`config.mk`:
```
export PLATFORM = asap7
export DESIGN_NAME = fifo_bist_ctrl
export DESIGN_NICKNAME = d
export VERILOG_FILES = /design/src/rtl/fifo_bist_ctrl.sv
export SDC_FILE = /design/constraint.sdc
export NUM_CORES = 1
export LEC_CHECK = 0
export BUFFER_PORTS_ARGS = -buffer_cell BUFx4_ASAP7_75t_R
export CAP_MARGIN = 40
export CORE_ASPECT_RATIO = 0.75
export CORE_MARGIN = 0.5
export CORE_UTILIZATION = 58
export CORNER = TC
export DETAILED_ROUTE_END_ITERATION = 10
export GPL_ROUTABILITY_DRIVEN = 0
export MAX_ROUTING_LAYER = M5
export PLACE_DENSITY = 0.82
export RECOVER_POWER = 100
export SKIP_CTS_REPAIR_TIMING = 1
export SLEW_MARGIN = 15
export SYNTH_ARGS = -nofsm -noshare
export SYNTH_HDL_FRONTEND = slang
export SYNTH_SLANG_ARGS = --single-unit
```
`constraint.sdc`:
```
# times in ps, capacitances in fF
create_clock -name CLK -period 360 [get_ports CLK]
set_input_delay 72 -clock CLK [delete_from_list [all_inputs] [get_ports CLK]]
set_output_delay 72 -clock CLK [all_outputs]
set_load 1 [all_outputs]
```
`src/rtl/fifo_bist_ctrl.sv`:
```
// BIST sequencer for a DEPTH-word FIFO: four fill/drain passes with flag and
// read-data checks; the first failure is latched and the run stops at once.
module fifo_bist_ctrl #(
    parameter int DEPTH    = 10,
    parameter int WIDTH    = 8,
    parameter int FLAG_LAT = 2,
    parameter int RD_LAT   = 1
) (
    input  logic                     CLK,
    input  logic                     RST,
    input  logic                     START,
    input  logic                     W_FULL,
    input  logic                     R_EMPTY,
    input  logic [WIDTH-1:0]         R_DATA,
    output logic                     W_INC,
    output logic [WIDTH-1:0]         W_DATA,
    output logic                     R_INC,
    output logic                     BUSY,
    output logic                     DONE,
    output logic                     FAIL,
    output logic [2:0]               FAIL_CODE,
    output logic [1:0]               FAIL_PASS,
    output logic [$clog2(DEPTH)-1:0] FAIL_IDX,
    output logic [2:0]               DBG_STATE
);
    localparam int AW        = $clog2(DEPTH);
    localparam int RWAIT_LEN = (FLAG_LAT > RD_LAT) ? FLAG_LAT : RD_LAT;
    localparam int CW        = $clog2(RWAIT_LEN + 1);
    localparam logic [AW-1:0] LAST = AW'(DEPTH - 1);

    // Level handshake: START is sampled only in IDLE/DONE; BUSY covers the run,
    // DONE is held until START drops, and IDLE is needed before the next run.
    typedef enum logic [2:0] {
        S_IDLE, S_PRECHK, S_WRITE, S_WWAIT, S_READ, S_RWAIT, S_DONE
    } state_t;

    state_t            state;
    logic [1:0]        pass;
    logic [AW-1:0]     idx;
    logic [CW-1:0]     wait_cnt;

    logic              chk_fail;
    logic [2:0]        chk_code;
    logic [AW-1:0]     chk_idx;

    logic              cur_v;
    logic [WIDTH-1:0]  cur_exp;
    logic [AW-1:0]     cur_idx;
    logic              out_v;
    logic [WIDTH-1:0]  out_exp;
    logic [AW-1:0]     out_idx;

    function automatic logic [WIDTH-1:0] pattern(input logic [1:0] p, input logic [AW-1:0] i);
        logic [WIDTH-1:0] d;
        d = '0;
        case (p)
            2'd0:    for (int b = 0; b < WIDTH; b++) d[b] = (b % 2 == 0);
            2'd1:    for (int b = 0; b < WIDTH; b++) d[b] = (b % 2 == 1);
            2'd2:    d = WIDTH'(i);
            default: d = ~WIDTH'(i);
        endcase
        return d;
    endfunction

    assign DBG_STATE = state;

    // R_INC is high exactly while in READ, so each READ cycle launches one compare.
    assign cur_v   = (state == S_READ);
    assign cur_exp = pattern(pass, idx);
    assign cur_idx = idx;

    generate
        if (RD_LAT == 0) begin : g_direct
            assign out_v   = cur_v;
            assign out_exp = cur_exp;
            assign out_idx = cur_idx;
        end else begin : g_pipe
            logic [RD_LAT-1:0] pipe_v;
            logic [WIDTH-1:0]  pipe_exp [RD_LAT];
            logic [AW-1:0]     pipe_idx [RD_LAT];

            always_ff @(posedge CLK) begin
                if (!RST || chk_fail) begin
                    pipe_v <= '0;
                end else begin
                    pipe_v[0] <= cur_v;
                    for (int k = 1; k < RD_LAT; k++) pipe_v[k] <= pipe_v[k-1];
                end
                pipe_exp[0] <= cur_exp;
                pipe_idx[0] <= cur_idx;
                for (int k = 1; k < RD_LAT; k++) begin
                    pipe_exp[k] <= pipe_exp[k-1];
                    pipe_idx[k] <= pipe_idx[k-1];
                end
            end

            assign out_v   = pipe_v[RD_LAT-1];
            assign out_exp = pipe_exp[RD_LAT-1];
            assign out_idx = pipe_idx[RD_LAT-1];
        end
    endgenerate

    // A data mismatch outranks a flag failure landing on the same cycle.
    always_comb begin
        chk_fail = 1'b0;
        chk_code = 3'd0;
        chk_idx  = '0;
        if (out_v && (out_exp != R_DATA)) begin
            chk_fail = 1'b1;
            chk_code = 3'd3;
            chk_idx  = out_idx;
        end else begin
            case (state)
                S_PRECHK: if (!R_EMPTY || W_FULL) begin
                    chk_fail = 1'b1;
                    chk_code = 3'd1;
                end
                S_WWAIT: if ((wait_cnt == '0) && (!W_FULL || R_EMPTY)) begin
                    chk_fail = 1'b1;
                    chk_code = 3'd2;
                end
                S_RWAIT: if ((wait_cnt == '0) && (!R_EMPTY || W_FULL)) begin
                    chk_fail = 1'b1;
                    chk_code = 3'd4;
                end
                default: ;
            endcase
        end
    end

    always_ff @(posedge CLK) begin
        if (!RST) begin
            state     <= S_IDLE;
            pass      <= '0;
            idx       <= '0;
            wait_cnt  <= '0;
            W_INC     <= 1'b0;
            W_DATA    <= '0;
            R_INC     <= 1'b0;
            BUSY      <= 1'b0;
            DONE      <= 1'b0;
            FAIL      <= 1'b0;
            FAIL_CODE <= '0;
            FAIL_PASS <= '0;
            FAIL_IDX  <= '0;
        end else if (chk_fail) begin
            state     <= S_DONE;
            W_INC     <= 1'b0;
            W_DATA    <= '0;
            R_INC     <= 1'b0;
            BUSY      <= 1'b0;
            DONE      <= 1'b1;
            FAIL      <= 1'b1;
            FAIL_CODE <= chk_code;
            FAIL_PASS <= pass;
            FAIL_IDX  <= chk_idx;
        end else begin
            case (state)
                S_IDLE: if (START) begin
                    state     <= S_PRECHK;
                    BUSY      <= 1'b1;
                    pass      <= '0;
                    idx       <= '0;
                    FAIL      <= 1'b0;
                    FAIL_CODE <= '0;
                    FAIL_PASS <= '0;
                    FAIL_IDX  <= '0;
                end
                S_PRECHK: begin
                    state  <= S_WRITE;
                    idx    <= '0;
                    W_INC  <= 1'b1;
                    W_DATA <= pattern(pass, '0);
                end
                S_WRITE: if (idx == LAST) begin
                    state    <= S_WWAIT;
                    W_INC    <= 1'b0;
                    W_DATA   <= '0;
                    wait_cnt <= CW'(FLAG_LAT - 1);
                end else begin
                    idx    <= idx + 1'b1;
                    W_DATA <= pattern(pass, idx + 1'b1);
                end
                S_WWAIT: if (wait_cnt == '0) begin
                    state <= S_READ;
                    idx   <= '0;
                    R_INC <= 1'b1;
                end else begin
                    wait_cnt <= wait_cnt - 1'b1;
                end
                S_READ: if (idx == LAST) begin
                    state    <= S_RWAIT;
                    R_INC    <= 1'b0;
                    wait_cnt <= CW'(RWAIT_LEN - 1);
                end else begin
                    idx <= idx + 1'b1;
                end
                S_RWAIT: if (wait_cnt == '0) begin
                    if (pass == 2'd3) begin
                        state <= S_DONE;
                        BUSY  <= 1'b0;
                        DONE  <= 1'b1;
                    end else begin
                        pass   <= pass + 2'd1;
                        state  <= S_WRITE;
                        idx    <= '0;
                        W_INC  <= 1'b1;
                        W_DATA <= pattern(pass + 2'd1, '0);
                    end
                end else begin
                    wait_cnt <= wait_cnt - 1'b1;
                end
                S_DONE: if (!START) begin
                    state <= S_IDLE;
                    DONE  <= 1'b0;
                end
                default: state <= S_IDLE;
            endcase
        end
    end
endmodule

```
`asap7_excerpts/config.mk`:
```
# Some lines of asap7/config.mk
# The design's config.mk overrides what is set with ?=.
export DONT_USE_CELLS          = *x1p*_ASAP7* *xp*_ASAP7*
export DONT_USE_CELLS          += SDF* ICG*
export PLACE_DENSITY ?= 0.60
export MIN_ROUTING_LAYER       ?= M2
export MIN_CLK_ROUTING_LAYER   ?= M4
export MAX_ROUTING_LAYER       ?= M7
```
`asap7_excerpts/tech.lef`:
```
# Some lines of asap7/lef/asap7_tech_1x_201209.lef
LAYER M1
  TYPE ROUTING ;
  DIRECTION VERTICAL ;
  PITCH 0.036 ;
  WIDTH 0.018 ;
END M1
LAYER M2
  TYPE ROUTING ;
  DIRECTION HORIZONTAL ;
  WIDTH 0.018 ;
  PITCH 0.045 0.036 ;
END M2
LAYER M3
  TYPE ROUTING ;
  DIRECTION VERTICAL ;
  PITCH 0.036 ;
  WIDTH 0.018 ;
END M3
LAYER M4
  TYPE ROUTING ;
  DIRECTION HORIZONTAL ;
  PITCH 0.048 ;
  WIDTH 0.024 ;
END M4
LAYER M5
  TYPE ROUTING ;
  DIRECTION VERTICAL ;
  PITCH 0.048 ;
  WIDTH 0.024 ;
END M5
LAYER M6
  TYPE ROUTING ;
  DIRECTION HORIZONTAL ;
  PITCH 0.064 ;
  WIDTH 0.032 ;
END M6
LAYER M7
  TYPE ROUTING ;
  DIRECTION VERTICAL ;
  PITCH 0.064 ;
  WIDTH 0.032 ;
  TYPE ROUTING ;
  DIRECTION VERTICAL ;
END M7
# Some lines of asap7/lef/asap7sc7p5t_28_R_1x_220121a.lef
SITE asap7sc7p5t
  CLASS CORE ;
  SIZE 0.054 BY 0.270 ;
END asap7sc7p5t
```
`asap7_excerpts/setRC.tcl`:
```
# Some lines of asap7/setRC.tcl
# Resistance in kohm and capacitance in fF, per um of wire. Final timing uses extracted values instead.
set_layer_rc -layer M2 -resistance 4.62311E-02 -capacitance 1.84542E-01
set_layer_rc -layer M3 -resistance 3.63251E-02 -capacitance 1.53955E-01
set_layer_rc -layer M4 -resistance 2.03083E-02 -capacitance 1.89434E-01
set_layer_rc -layer M5 -resistance 1.93005E-02 -capacitance 1.71593E-01
set_layer_rc -layer M6 -resistance 1.18619E-02 -capacitance 1.76146E-01
set_layer_rc -layer M7 -resistance 1.25311E-02 -capacitance 1.47030E-01
set_wire_rc -signal -resistance 3.23151E-02 -capacitance 1.73323E-01
set_wire_rc -clock -resistance 5.13971E-02 -capacitance 1.44549E-01
```
`asap7_excerpts/cells.lib`:
```
/* An excerpt, not the whole library; the values are those that the flow read. It holds, for a
   selection of cell families, the type with the most total area after synthesis (run 1). Some cells
   of the worst setup path after layout (run 1) are included. Some of that path's arcs have their
   delay table, in full. Further tables are examples, with their first few index points only. All
   files have the units and conditions of the first. Other cells, attributes and tables are omitted.
   */
/* asap7/lib/NLDM/asap7sc7p5t_AO_RVT_TT_nldm_211120.lib.gz */
library (asap7sc7p5t_AO_RVT_TT_nldm_211120) {
  delay_model : table_lookup;
  capacitive_load_unit (1,ff);
  leakage_power_unit : "1pW";
  time_unit : "1ps";
  voltage_unit : "1V";
  input_threshold_pct_fall : 50;
  input_threshold_pct_rise : 50;
  nom_temperature : 25;
  nom_voltage : 0.7;
  output_threshold_pct_fall : 50;
  output_threshold_pct_rise : 50;
  slew_lower_threshold_pct_fall : 10;
  slew_lower_threshold_pct_rise : 10;
  slew_upper_threshold_pct_fall : 90;
  slew_upper_threshold_pct_rise : 90;
  operating_conditions (PVT_0P7V_25C) {
    process : 1;
    temperature : 25;
    voltage : 0.7;
  }
  cell (AOI221x1_ASAP7_75t_R) {
    area : 0.20412;
    leakage_power () {
      value : 109.734;
    }
    pin (Y) {
      direction : output;
      function : "(!A1 * !B1 * !C) + (!A1 * !B2 * !C) + (!A2 * !B1 * !C) + (!A2 * !B2 * !C)";
      max_capacitance : 46.08;
    }
    pin (A1) {
      direction : input;
      capacitance : 0.882277;
    }
    pin (A2) {
      direction : input;
      capacitance : 0.835462;
    }
    pin (B1) {
      direction : input;
      capacitance : 0.88196;
    }
    pin (B2) {
      direction : input;
      capacitance : 0.841105;
    }
    pin (C) {
      direction : input;
      capacitance : 0.869254;
    }
  }
}
/* asap7/lib/NLDM/asap7sc7p5t_INVBUF_RVT_TT_nldm_220122.lib.gz */
library (asap7sc7p5t_INVBUF_RVT_TT_nldm_211120) {
  cell (INVx1_ASAP7_75t_R) {
    area : 0.04374;
    leakage_power () {
      value : 51.1588;
    }
    pin (Y) {
      direction : output;
      function : "!A";
      max_capacitance : 46.08;
    }
    pin (A) {
      direction : input;
      capacitance : 0.619928;
    }
  }
}
/* asap7/lib/NLDM/asap7sc7p5t_SEQ_RVT_TT_nldm_220123.lib */
library (asap7sc7p5t_SEQ_RVT_TT_nldm_220123) {
  lu_table_template (delay_template_7x7) {
    variable_1 : input_net_transition;
    variable_2 : total_output_net_capacitance;
  }
  power_lut_template (passive_power_template_7x1) {
    variable_1 : input_transition_time;
  }
  cell (DFFHQNx1_ASAP7_75t_R) {
    area : 0.2916;
    leakage_power () {
      value : 229.737;
    }
    pin (QN) {
      direction : output;
      function : "IQN";
      max_capacitance : 46.08;
      timing () {
        related_pin : "CLK";
        timing_sense : non_unate;
        timing_type : rising_edge;
        cell_fall (delay_template_7x7) {
          index_1 ("5, 10, 20, 40, 80, 160, 320");
          index_2 ("0.72, 1.44, 2.88, 5.76, 11.52, 23.04, 46.08");
          values ( \
            "45.3965, 50.6291, 58.9449, 71.3712, 92.0028, 130.155, 205.035", \
            "47.1353, 52.3665, 60.6831, 73.1098, 93.7363, 131.906, 206.78", \
            "50.4067, 55.6394, 63.9543, 76.3841, 97.0178, 135.181, 210.049", \
            "56.0443, 61.2689, 69.5821, 82.014, 102.663, 140.816, 215.688", \
            "63.7522, 69.0054, 77.3232, 89.7627, 110.403, 148.556, 223.446", \
            "74.2208, 79.4393, 87.7537, 100.194, 120.85, 159.017, 233.905", \
            "88.24, 93.4425, 101.744, 114.199, 134.848, 173.039, 247.907" \
          );
        }
      }
    }
    pin (CLK) {
      direction : input;
      capacitance : 0.474736;
      internal_power () {
        when : "(!D * !QN)";
        fall_power (passive_power_template_7x1) {
          index_1 ("5, 10");
          values ( \
            "0.573837, 0.570405" \
          );
        }
      }
    }
    pin (D) {
      direction : input;
      capacitance : 0.558822;
    }
    ff (IQN,IQNN) {
      clocked_on : "CLK";
      next_state : "!D";
    }
  }
}
/* asap7/lib/NLDM/asap7sc7p5t_SIMPLE_RVT_TT_nldm_211120.lib.gz */
library (asap7sc7p5t_SIMPLE_RVT_TT_nldm_211120) {
  lu_table_template (delay_template_7x7_x1) {
    variable_1 : input_net_transition;
    variable_2 : total_output_net_capacitance;
  }
  cell (AND2x2_ASAP7_75t_R) {
    area : 0.08748;
    leakage_power () {
      value : 149.786;
    }
    pin (Y) {
      direction : output;
      function : "(A * B)";
      max_capacitance : 92.16;
    }
    pin (A) {
      direction : input;
      capacitance : 0.483326;
    }
    pin (B) {
      direction : input;
      capacitance : 0.526322;
    }
  }
  cell (NAND2x1_ASAP7_75t_R) {
    area : 0.08748;
    pin (Y) {
      direction : output;
      function : "(!A) + (!B)";
      max_capacitance : 46.08;
      timing () {
        related_pin : "A";
        timing_sense : negative_unate;
        timing_type : combinational;
        cell_rise (delay_template_7x7_x1) {
          index_1 ("5, 10, 20, 40, 80, 160, 320");
          index_2 ("0.72, 1.44, 2.88, 5.76, 11.52, 23.04, 46.08");
          values ( \
            "10.3771, 13.3413, 19.1228, 30.5845, 53.379, 98.8811, 189.833", \
            "12.0925, 15.154, 20.9162, 32.3863, 55.2153, 100.62, 191.583", \
            "15.7507, 18.7545, 24.5881, 36.0576, 58.8838, 104.254, 195.214", \
            "21.3315, 25.3203, 32.1452, 43.7216, 66.2966, 111.945, 202.613", \
            "29.1912, 34.8475, 43.9521, 58.3469, 81.6269, 126.7, 217.199", \
            "40.4332, 48.1528, 60.5689, 80.4883, 110.823, 157.212, 247.532", \
            "57.4361, 67.6185, 84.5849, 111.54, 153.242, 214.379, 309.309" \
          );
        }
      }
    }
    pin (A) {
      direction : input;
      capacitance : 0.990183;
    }
    pin (B) {
      direction : input;
      capacitance : 0.990331;
    }
  }
  cell (XNOR2x2_ASAP7_75t_R) {
    area : 0.16038;
    leakage_power () {
      value : 236.537;
    }
    pin (Y) {
      direction : output;
      function : "(A * B) + (!A * !B)";
      max_capacitance : 92.16;
    }
    pin (A) {
      direction : input;
      capacitance : 0.972655;
    }
    pin (B) {
      direction : input;
      capacitance : 0.940348;
    }
  }
}
```
Yosys cells after proc, flatten, opt, wreduce, memory -nomap -nowiden
Memories as Yosys holds them, arrays and structs flattened.
Index checks and enable logic that the tools add are counted.
{ "op_classes": {"div_mod_pow": 0, "multipliers": 0, "shift": 0, "magnitude_cmp": 0, "n_bitwise": 4, "n_reduce_logical": 35, "n_mux": 66, "addsub": 3, "n_eq_ne": 31} }
{ "ops": {"columns": ["operator", "n"], "rows": [
  ["$pmux 8 s3", 5],
  ["$mux 3", 13],
  ["$mux 4", 8],
  ["$mux 8", 3],
  ["$pmux 3 s7", 1],
  ["$pmux 4 s5", 1],
  ["$mux 1", 19],
  ["$ne 2x2->1 const B", 9],
  ["$ne 3x3->1 const B", 6],
  ["$mux 2", 8],
  ["$not 4->8", 2],
  ["$reduce_and 4->1", 4],
  ["$reduce_and 6->1", 2],
  ["$reduce_bool 2->1", 5],
  ["$eq 3x3->1 const B", 3],
  ["$pmux 3 s3", 1],
  ["$ne 8x8->1", 1],
  ["$pmux 2 s2", 2],
  ["$reduce_and 7->1", 1],
  ["$eq 2x2->1 const B", 3],
  ["$eq 3x2->1 const B", 2],
  ["$logic_not 2->1", 3],
  ["$pmux 1 s2", 3],
  ["$pmux 1 s3", 2],
  ["19 further kinds", 32]
]} }
{ "word_totals": {"reg_bits": 34, "output_inout_bits": 25, "memories": 2, "latchBits": 0, "in_bits": 13, "rom_bits": 0, "ramBits": 12, "wordCells": 156} }
{ "memory_table": {"columns": ["memory", "depth", "word_bits", "read_ports", "rd_ports_with_merged_regs", "write_ports", "line", "text"], "rows": [
  ["g_pipe.pipe_exp", 1, 8, 1, 0, 1, "79", "logic [WIDTH-1:0] pipe_exp [RD_LAT];"],
  ["g_pipe.pipe_idx", 1, 4, 1, 0, 1, "80", "logic [AW-1:0] pipe_idx [RD_LAT];"]
]} }

Depth between registers and ports, before layout
Gate-level depths: netlist (run 1).
{ "logic_depth": {"depth_word": 8, "ltp_mapped": 9, "ltp_nobuf": 6} }

Worst setup path after synthesis (run 1)
No wires, ideal clock.
{ "synth_path": {"kind": "register to register", "start": "reg wait_cnt[0]", "end": "reg W_INC", "arrival_time_ps": 275.4, "path_stages_with_launch": 7, "required_ps": 339.9, "path_buffers": 0, "setup_ps": 20.1, "setup_slack_ps": 64.5, "path_cell_list": "DFFHQNx1 -> OA211x2 -> OR4x1 -> AND2x2 -> AOI21x1 -> OA21x2 -> OA211x2"} }
{ "synth_between": {"elab_chain_len": 6, "elab_cells_between_ends": 10} }
{ "synth_lines": {"columns": ["element", "line", "text"], "rows": [
  ["from (decl)", "40", "logic [CW-1:0] wait_cnt;"],
  ["from (signal assigned)", "179", "wait_cnt <= CW'(FLAG_LAT - 1);"],
  ["from (signal assigned)", "189", "wait_cnt <= wait_cnt - 1'b1;"],
  ["from (signal assigned)", "194", "wait_cnt <= CW'(RWAIT_LEN - 1);"],
  ["$logic_not 2->1 (*)", "118, 122, 198", null],
  ["$logic_and 1x1->1, on equally long branches", "122, 118", null],
  ["$mux 1, on equally long branches", "122, 118", null],
  ["$pmux 1 s3", "113", "case (state)"],
  ["$mux 1", "108", "if (out_v && (out_exp != R_DATA)) begin"],
  ["$reduce_or 2->1 (no source line)", null, null],
  ["to (signal assigned)", "137", "W_INC <= 1'b0;"],
  ["to (signal assigned)", "148", "W_INC <= 1'b0;"],
  ["to (signal assigned)", "172", "W_INC <= 1'b1;"],
  ["to (decl)", "15", "output logic W_INC,"]
]} }
Every way passes the cells marked *; elsewhere a longest branch is shown, timed or not.
A chain may end at the register's enable or synchronous reset.

Final worst setup path (run 1)
{ "layout_path": {"start": "reg state[0] (netlist: DBG_STATE[0])", "end": "reg state[0] (netlist: DBG_STATE[0])"} }
{ "layout_between": {"elab_chain_len": 4, "elab_cells_between_ends": 18} }
{ "layout_lines": {"columns": ["element", "line", "text"], "rows": [
  ["from (decl)", "37", "state_t state;"],
  ["from (signal assigned)", "133", "state <= S_IDLE;"],
  ["from (signal assigned)", "147", "state <= S_DONE;"],
  ["from (signal assigned)", "160", "state <= S_PRECHK;"],
  ["$eq 3x3->1 (tied with other cells)", "113, 158", null],
  ["$pmux 1 s3", "113", null],
  ["$mux 1", "108", null],
  ["$reduce_or 2->1 (no source line)", null, null]
]} }
Several ways; a longest one is shown, not always the timed one.

Cells and area after synthesis (run 1), for the excerpt's cell types
{ "synth_cells_by_type": {"columns": ["cell_type", "n", "total_area_um2"], "rows": [
  ["DFFHQNx1", 42, 12.247],
  ["AND2x2", 19, 1.662],
  ["INVx1", 37, 1.618],
  ["XNOR2x2", 8, 1.283],
  ["AOI221x1", 6, 1.225],
  ["NAND2x1", 11, 0.962],
  ["types not in the excerpt (31)", 156, 17.059],
  ["total", 279, 36.056]
]} }

Slew, load and delay along the final worst setup path (run 1)
Extracted parasitics: loads include the wires, and delays are computed at the effective capacitance, not at the whole load.
{ "layout_launch": {"kind": "register to register", "launch_clock_arrival_ps": 56.2} }
{ "layout_arcs": {"columns": ["cell_type", "pins", "edge_in_out", "wire_delay_in_ps", "input_slew_ps", "load_fF", "cell_delay_ps", "out_arrival_ps"], "rows": [
  ["DFFHQNx1", "CLK to QN", "rise to fall", 0.0, 44.3, 8.11, 90.9, 147.1],
  ["BUFx2", "A to Y", "fall to fall", 0.3, 71.3, 9.61, 51.6, 199.0],
  ["NAND2x1", "A to Y", "fall to rise", 1.9, 41.1, 2.29, 29.6, 230.5],
  ["NOR2x1", "B to Y", "rise to fall", 0.1, 40.0, 3.16, 27.1, 257.8],
  ["AOI22x1", "B2 to Y", "fall to rise", 0.2, 30.6, 2.19, 24.3, 282.2],
  ["AND4x2", "A to Y", "rise to rise", 0.2, 33.8, 5.12, 50.8, 333.3],
  ["XNOR2x1", "B to Y", "rise to rise", 0.5, 34.2, 0.70, 25.4, 359.2],
  ["AND4x2", "D to Y", "rise to rise", 0.1, 21.8, 0.62, 35.9, 395.2]
]} }
{ "layout_capture": {"arrival_time_ps": 395.2, "required_ps": 408.7, "setup_slack_ps": 13.5} }

==> out/results.tsv, run 1 <==
stage	metric	value	unit
routing	routed via count	2574	
hold_path	Hold Crit Start	cur_idx[1]	
sta	RSZ-0062 raised after global routing	no	
power	pwr dens	16200	nW/um^2
critical_path	Worst setup endpoint	DBG_STATE[0]	
floorplanning	total die area	79.1	um^2
power	Switching Share	0.384	
critical_path	flop-to-flop setup slack	13	ps
final_layout	Antenna Diode Count	0	
status	outcome	complete, no violations	
yosys	dominant cells by area after synthesis	DFFHQNx1, AND2x2, INVx1	
yosys	syn avg cell area	0.129	um^2
global_routing	GRT Overall Usage	0.144	
yosys	Syn Nets	292	
yosys	number of synthesized register bits	42	
final_layout	final-layout fill cell count	325	
routing	final wirelength	663	um
final_layout	Area Growth Syn to Fin	13.8	%
critical_path	Crit. Startpoint	DBG_STATE[0]	
floorplanning	initial core utilization	0.592	
critical_path	worst r2r src	DBG_STATE[0]	
floorplanning	Rows	25	
floorplanning	Die Wd	10.1	um
critical_path	CP required	409	ps
sta	fin crit period	347	ps
power	LEAKAGE	39.5	nW
critical_path	R2R depth	7	
yosys	leading area contributor after synthesis	DFFHQNx1	
power	cell internal pwr	0.409	mW
sta	final setup TNS	0	ps
clock_network	Reg clk slew, reported paths	44	ps
floorplanning	# IOs	38	
global_routing	gr ovfl total	0	
clock_network	CTS tree	done	
place	HPWL after DPL	497	um
routing	DR pass1 iterations	4	
sta	Max Freq	2890	MHz
clock_network	CTS Buf Count	5	
clock_network	CTS sink count	42	
routing	routed wl M4	84	um
critical_path	kind of critical path	reg2reg	
power	switching pwr	0.255	mW
routing	vias per std cell	7.07	
yosys	Yosys Warn Count	1	
critical_path	Worst Setup End Kind	flip-flop	
routing	DRT iter0 DRCs	41	
clock_network	root buffer cell	BUFx2	
place	IO buf count	37	
sta	final hold vios	0	
final_layout	share of layout cells above drive strength 1	0.376	
global_routing	global-route wire length before repair	1080	um
routing	DRC errors left	0	
clock_network	clock buffer depth	2	
final_layout	final net count	326	
sta	Max Transition Viols Final	0	
yosys	library cells used by synthesis	37	
yosys	ys flop type	DFFHQNx1	
yosys	Synth top area share	0.340	
yosys	Seq/Total Area, Yosys	0.340	
yosys	synthesized instance count	279	
yosys	fraction of registers with async set/reset	0	
sta	Least-Margin Pin Slew	113	ps
routing	DR WL/cell	1.82	um
sta	final clock skew	6.16	ps
floorplanning	core footprint	60.9	um^2
critical_path	CP startpoint kind	flip-flop	
routing	M2 wire length	268	um
critical_path	worst reg2reg path endpoint	DBG_STATE[0]	
routing	total length of routed M3 wires	297	um
routing	antenna viol nets, final	0	
sta	Final setup viols	0	
yosys	cell with the most instances after synthesis	DFFHQNx1	
power	Logic pwr share	0.519	
critical_path	Worst Path Arrival	395	ps
floorplanning	Die Y	7.83	um
global_routing	number of global-route vias before repair	2307	
critical_path	crit path max fanout	11	
sta	slew margin rel.	0.648	
power	clock share of power	0.159	
sta	crit share post-route	0.963	
power	Seq pwr share	0.322	
clock_network	htree depth	2	
clock_network	clock latency on the worst-skew pair	58	ps
hold_path	Hold Crit Class	reg2reg	
power	Peak supply drop	4.65	mV
global_routing	largest net degree at the start of global routing	33	
yosys	Netlist Area Pre-Place	36.1	um^2
sta	hold_ws	52.1	ps
yosys	top cells by instance count after synthesis	DFFHQNx1, INVx1, AND2x2, AND3x1, OR3x1	
job	max_cap viols	0	
## registers in the layout, indices dropped and copies added, names as in the netlist
signal	cells
R_INC	1
g_pipe.pipe_v	1
W_DATA	6
FAIL_PASS	2
FAIL_IDX	4
g_pipe.pipe_idx	4
DONE	1
W_INC	1
FAIL_CODE	3
pass	2
FAIL	1
cur_idx	4
BUSY	1
wait_cnt	2
DBG_STATE	3
g_pipe.pipe_exp	6
## logic make-up after synthesis
kind of cell,after synthesis,synth area share
AOI/OAI and AO/OA,68,0.236
xor gates and xnor gates,14,0.0627
buffers and inverters,61,0.116
DFF,42,0.340
and+or+nand+nor,94,0.246
## power groups by stage
stage	combinational (mW)	clock (mW)	sequential, mW
detailed placement	0.343	0	0.222
finish	0.345	0.106	0.214
global route	0.359	0.110	0.216
CTS	0.345	0.106	0.214
global placement	0.341	0	0.221
floorplan	0.300	0	0.210
## metrics by stage
| step | power [mW] | std cells | worst slack [ps] | utilization | cell area, um^2 |
|---|---|---|---|---|---|
| finish | 0.664 | 364 | 13.5 | 0.674 | 41.0 |
| global route | 0.685 | 364 | 8.40 | 0.674 | 41.0 |
| CTS | 0.665 | 364 | 28.6 | 0.676 | 41.1 |
| detailed placement | 0.565 | 356 | 28.6 | 0.658 | 40.0 |
| global placement | 0.562 | 356 | 35.9 | 0.658 | 40.0 |
| floorplan | 0.509 | 279 | 64.5 | - | 36.1 |
## cell usage in the layout, fill, tap and decap left out
cell,netlist,final
AND2x2,19,19
AND3x1,14,14
AND3x2,1,1
AND4x1,7,7
AND4x2,2,2
AND5x1,1,1
AO21x1,12,12
AO32x1,10,10
AO33x2,2,2
AOI211x1,4,4
AOI21x1,6,6
AOI221x1,6,6
AOI22x1,2,2
BUFx10,0,1
BUFx2,10,8
BUFx24,0,1
BUFx3,2,4
BUFx4,0,37
BUFx6f,4,1
DFFHQNx1,42,42
INVx1,37,40
INVx4,1,1
INVx5,0,1
INVx8,2,2
NAND2x1,11,11
NAND3x1,2,2
NOR2x1,11,11
NOR3x1,3,3
OA211x2,7,7
OA21x2,11,11
OA31x2,2,2
OAI21x1,6,6
OR2x2,5,5
OR3x1,13,14
OR4x1,4,4
XNOR2x1,1,1
XNOR2x2,8,8
XOR2x2,5,5
## worst max-delay path, stage by stage, from the launching register on
cell	delay (ps)
DFFHQNx1	91
BUFx2	52
NAND2x1	30
NOR2x1	27
AOI22x1	24
AND4x2	51
XNOR2x1	25
AND4x2	36
## worst min-delay path by stage
stage	endpoint	slack (ps)	cells past startpoint
4_1_cts	g_pipe.pipe_idx[0][1]	52	1
3_5_place_dp	g_pipe.pipe_idx[0][1]	58	1
3_3_place_gp	g_pipe.pipe_idx[0][1]	58	1
5_1_grt	g_pipe.pipe_idx[0][1]	54	1
2_1_floorplan	W_DATA[0]	58	1
6_report	g_pipe.pipe_idx[0][1]	52	1
## area by class of cell
cell class	instances	area (um^2)	share of cell area
well taps	50	1.46	0.0355
inverters	43	2.13	0.0519
repair buffers	45	4.49	0.109
flip-flops and latches	42	12.2	0.298
clock inverters	1	0.102	0.00249
multi-input cells	176	19.6	0.478
clock buffers	7	1.01	0.0245
## routing by layer
layer	part of all wire	vias to the layer above	GRT usage
M7	0	-	-
M6	0	0	-
M5	0.020	0	0.0304
M4	0.13	29	0.0277
M3	0.45	187	0.196
M2	0.40	1333	0.288
M1	-	1025	-
(Power assumes the default switching activity.)
==> inputs of run 2 (changes only) <==
Settings changed: CORE_UTILIZATION 58 to 60, CTS_BUF_LIST set to BUFx4_ASAP7_75t_R, PLACE_DENSITY 0.82 to 0.84.
==> run 2 against run 1 <==
Against the previous run:
- fmax is 1.9% higher
- clock power is 25% lower
- cell count stayed put
- first-iteration DRC count is 51% higher
- sequential power hardly changed
- sequential share of layout area is 0.21 points higher
- clock-buffer cell count is 1 lower
- critical path depth stayed put
- sequential cell count stayed put
- critical endpoint is now cur_idx[2]
- largest cell class unchanged
- global-route usage is 0.47 points higher
- worst setup slack better by 6.4 ps
- highest routed layer unchanged
- cell area is 0.71% lower
==> out/results.tsv, run 2 (synthesis gave the netlist of run 1 again) <==
stage	metric	value	unit
final_layout	commonest non-fill, non-tap cell in the layout	BUFx4	
critical_path	Most Frequent Cell on Critical Path	OR3x1	
sta	crit share post-route	0.945	
sta	final clock skew	3.24	ps
final_layout	most frequent cells in the layout	BUFx4, DFFHQNx1, INVx1	
routing	routed via count	2619	
critical_path	crit-path cells	BUFx2 -> INVx8 -> AND3x1 -> AO32x1 -> OR3x1 -> OR3x1 -> AO33x2	
critical_path	CP startpoint kind	flip-flop	
floorplanning	Die Wd	9.95	um
power	LEAKAGE	39.1	nW
clock_network	clock buffer depth	2	
power	switching pwr	0.254	mW
floorplanning	Die Y	7.71	um
routing	DRC errors left	0	
routing	M2 wire length	270	um
clock_network	Reg clk slew, reported paths	25	ps
clock_network	CTS tree	done	
critical_path	Worst path depth	7	
critical_path	Worst Setup End Kind	flip-flop	
sta	RSZ-0062 raised after global routing	no	
final_layout	final net count	328	
hold_path	Hold Crit Class	reg2reg	
routing	DR WL/cell	1.84	um
sta	final setup TNS	0	ps
clock_network	CTS Buf Count	5	
final_layout	Antenna Diode Count	0	
place	HPWL after DPL	517	um
sta	Max Transition Viols Final	0	
routing	final wirelength	670	um
global_routing	GRT Overall Usage	0.148	
routing	vias per std cell	7.20	
critical_path	slowest cell on the critical path	DFFHQNx1	
sta	hold_ws	57.1	ps
sta	Least-Margin Pin Slew	113	ps
sta	slew margin rel.	0.648	
clock_network	CTS sink count	42	
routing	routed wl M4	79	um
floorplanning	core footprint	57.7	um^2
critical_path	R2R depth	7	
routing	total length of routed M3 wires	303	um
floorplanning	total die area	76.8	um^2
job	max_cap viols	0	
floorplanning	initial core utilization	0.624	
critical_path	CP required	413	ps
global_routing	gr ovfl total	0	
critical_path	CP Buf/Inv Count	2	
sta	fin crit period	340	ps
global_routing	largest net degree at the start of global routing	33	
power	cell internal pwr	0.387	mW
final_layout	share of layout cells above drive strength 1	0.373	
sta	Max Freq	2940	MHz
final_layout	final-layout fill cell count	308	
final_layout	Area Growth Syn to Fin	13.0	%
clock_network	htree depth	2	
routing	antenna viol nets, final	0	
clock_network	root buffer cell	BUFx4	
place	IO buf count	37	
critical_path	crit path max fanout	6	
final_layout	biggest regs	W_DATA x6, g_pipe.pipe_exp x6	
sta	final setup margin	19.8	ps
critical_path	kind of critical path	reg2reg	
floorplanning	# IOs	38	
power	Switching Share	0.396	
power	Logic pwr share	0.545	
sta	final hold vios	0	
critical_path	Worst Path Arrival	394	ps
sta	Final setup viols	0	
global_routing	number of global-route vias before repair	2378	
floorplanning	Rows	24	
place	dpl ws	36.1	ps
power	clock share of power	0.125	
power	pwr dens	15700	nW/um^2
status	outcome	complete, no violations	
critical_path	slowest cell delay on critical path	64	ps
clock_network	clock latency on the worst-skew pair	57	ps
routing	DRT iter0 DRCs	62	
hold_path	Worst Hold Depth	1	
global_routing	global-route wire length before repair	1100	um
power	Seq pwr share	0.331	
routing	DR pass1 iterations	4	
power	Peak supply drop	4.55	mV
critical_path	Top delay family on crit path	simple AND/OR/NAND/NOR gates	
run 2: cell count changes in the layout (fill, tap and decap cells not counted), sizes merged:
cell	change
INV	+1
BUF	+1
run 2: area by class of cell:
cell class                 count  area (um^2)  area share
multi-input combinational    176         19.6       0.480
sequential                    42         12.2       0.301
timing repair buffer          47         4.62       0.113
inverter                      43         2.13      0.0522
tap                           48         1.40      0.0343
clock buffer                   6        0.612      0.0150
clock inverter                 2        0.160     0.00394
run 2: path summary, 6_finish.rpt:
check,endpoint,from,slack (ps)
setup / recovery,cur_idx[2],DBG_STATE[0],20
hold / removal,g_pipe.pipe_idx[0][1],cur_idx[1],57
setup reg to reg,cur_idx[2],DBG_STATE[0],20
hold reg to reg,g_pipe.pipe_idx[0][1],cur_idx[1],57
run 2: per-layer routing:
| metal | track usage | share of wire | vias up |
|---|---|---|---|
| M4 | 0.0335 | 0.12 | 24 |
| M3 | 0.205 | 0.45 | 186 |
| M6 | - | 0 | 0 |
| M1 | - | - | 1030 |
| M7 | - | 0 | - |
| M2 | 0.294 | 0.40 | 1379 |
| M5 | 0.0270 | 0.024 | 0 |
run 2: per-stage QoR:
step | instances | area [um^2] | power (mW) | util
4_1_cts | 364 | 40.9 | 0.642 | 0.708
2_1_floorplan | 279 | 36.1 | 0.509 | -
6_report | 364 | 40.8 | 0.641 | 0.706
3_5_place_dp | 356 | 40.1 | 0.567 | 0.694
3_3_place_gp | 356 | 40.1 | 0.564 | 0.694
5_1_grt | 364 | 40.8 | 0.661 | 0.706
run 2: power groups by stage:
stage | Sequential [mW] | Combinational (mW) | Clock (mW)
floorplan | 0.210 | 0.300 | 0
global placement | 0.218 | 0.345 | 0
detailed placement | 0.219 | 0.348 | 0
CTS | 0.212 | 0.350 | 0.0804
global route | 0.214 | 0.362 | 0.0846
finish | 0.212 | 0.349 | 0.0799
==> inputs of run 3 (changes only) <==
Settings changed: BUFFER_PORTS_ARGS -buffer_cell BUFx4_ASAP7_75t_R to -buffer_cell BUFx2_ASAP7_75t_R.
==> run 3 against run 2 <==
Against the previous run:
- non-clock buffer count shrank 1
- die area unchanged
- worst setup slack better by 0.33 ps
- wire length fell by 0.45%
- first-iteration DRC count rose by 24%
- critical path type unchanged
==> out/results.tsv, run 3 (synthesis gave the netlist of run 1 again) <==
stage	metric	value	unit
clock_network	CTS sink count	42	
sta	final clock skew	3.41	ps
place	HPWL after DPL	505	um
critical_path	Worst setup endpoint	DBG_STATE[0]	
critical_path	R2R depth	6	
global_routing	gr ovfl total	0	
floorplanning	Rows	24	
final_layout	commonest non-fill, non-tap cell in the layout	DFFHQNx1	
sta	final setup TNS	0	ps
routing	DR pass1 iterations	2	
clock_network	clock latency on the worst-skew pair	57	ps
global_routing	global-route wire length before repair	1080	um
global_routing	GRT Overall Usage	0.145	
clock_network	root buffer cell	BUFx4	
floorplanning	# IOs	38	
critical_path	flop-to-flop setup slack	20	ps
final_layout	most frequent cells in the layout	DFFHQNx1, INVx1, BUFx2	
routing	DR WL/cell	1.84	um
sta	Final setup viols	0	
sta	Max Freq	2940	MHz
final_layout	biggest regs	W_DATA x6, g_pipe.pipe_exp x6	
floorplanning	Die Wd	9.95	um
power	Peak supply drop	3.78	mV
job	max_cap viols	0	
sta	final hold vios	0	
final_layout	multi-input logic area	19.6	um^2
floorplanning	total die area	76.8	um^2
critical_path	CP required	408	ps
clock_network	clock buffer depth	2	
sta	fin crit period	340	ps
global_routing	number of global-route vias before repair	2377	
sta	crit share post-route	0.944	
critical_path	crit-path cells	INVx1 -> AND2x2 -> NAND3x1 -> AND4x1 -> XNOR2x1 -> AND4x2	
critical_path	slowest cell delay on critical path	91	ps
critical_path	CP startpoint kind	flip-flop	
floorplanning	Die Y	7.71	um
power	LEAKAGE	36.2	nW
final_layout	share of layout cells above drive strength 1	0.375	
clock_network	CTS Buf Count	5	
final_layout	Reg area	12.2	um^2
floorplanning	core footprint	57.7	um^2
floorplanning	initial core utilization	0.624	
sta	RSZ-0062 raised after global routing	no	
sta	Max Transition Viols Final	0	
power	pwr dens	15800	nW/um^2
critical_path	Worst Setup End Kind	flip-flop	
final_layout	Antenna Diode Count	0	
final_layout	Area Growth Syn to Fin	9.75	%
critical_path	worst reg2reg path endpoint	DBG_STATE[0]	
hold_path	Hold Crit Class	reg2reg	
critical_path	crit path max fanout	10	
final_layout	final net count	327	
global_routing	largest net degree at the start of global routing	33	
routing	final wirelength	667	um
place	IO buf count	37	
routing	antenna viol nets, final	0	
critical_path	Crit. Startpoint	DBG_STATE[1]	
routing	vias per std cell	7.18	
place	placed instance area	38.9	um^2
routing	DRC errors left	0	
critical_path	slowest cell on the critical path	DFFHQNx1	
sta	Least-Margin Pin Slew	111	ps
final_layout	Finished Cell Area	39.6	um^2
critical_path	Worst Path Arrival	388	ps
critical_path	kind of critical path	reg2reg	
routing	routed via count	2606	
clock_network	Reg clk slew, reported paths	26	ps
sta	slew margin rel.	0.652	
power	total power	0.624	mW
routing	DRT iter0 DRCs	77	
critical_path	worst r2r src	DBG_STATE[1]	
clock_network	htree depth	2	
final_layout	final-layout fill cell count	331	
clock_network	CTS tree	done	
status	outcome	complete, no violations	
[run 3: power breakdown]
part           internal [mW]  leakage, nW  total, mW  switching [mW]
sequential             0.189         9.26      0.213          0.0242
combinational          0.150         26.1      0.332           0.182
clock                 0.0291        0.878     0.0784          0.0493
total                  0.368         36.2      0.624           0.255
[run 3: layer usage]
layer / routed length [um] / vias up / track usage
M7: 0 / - / -
M6: 0 / 0 / -
M5: 20 / 0 / 0.0310
M4: 74 / 31 / 0.0335
M3: 294 / 187 / 0.196
M2: 278 / 1361 / 0.290
M1: - / 1027 / -
[run 3: per-stage QoR]
stage	setup WS [ps]	instances	utilization	hold slack (ps)
floorplan	64.5	279	-	58.2
CTS	35.0	363	0.687	58.2
global placement	45.2	355	0.674	57.6
global route	13.3	363	0.685	59.2
finish	20.2	363	0.685	57.3
detailed placement	35.8	355	0.674	58.1
[run 3: how the worst min path moves through the flow]
stage / from / to / slack, ps / cells after the start
3_5_place_dp: cur_idx[1] / g_pipe.pipe_idx[0][1] / 58 / 1
3_3_place_gp: cur_idx[1] / g_pipe.pipe_idx[0][1] / 58 / 1
4_1_cts: cur_idx[1] / g_pipe.pipe_idx[0][1] / 58 / 1
5_1_grt: cur_idx[1] / g_pipe.pipe_idx[0][1] / 59 / 1
2_1_floorplan: W_DATA[0] / W_DATA[0] / 58 / 1
6_report: cur_idx[1] / g_pipe.pipe_idx[0][1] / 57 / 1
[run 3: worst max-delay path: cells and delay by family (launching register included)]
family                    cells  cell delay [ps]
xor gates and xnor gates      1               29
and+or+nand+nor               4              160
buffers and inverters         1               48
DFF                           1               91
[run 3: final cells by class]
| class | count | share of cell area |
|---|---|---|
| inverter | 43 | 0.0538 |
| multi-input combinational | 176 | 0.495 |
| clock buffer | 5 | 0.0129 |
| timing repair buffer | 46 | 0.0870 |
| clock inverter | 3 | 0.00626 |
| tap | 48 | 0.0354 |
| sequential | 42 | 0.310 |
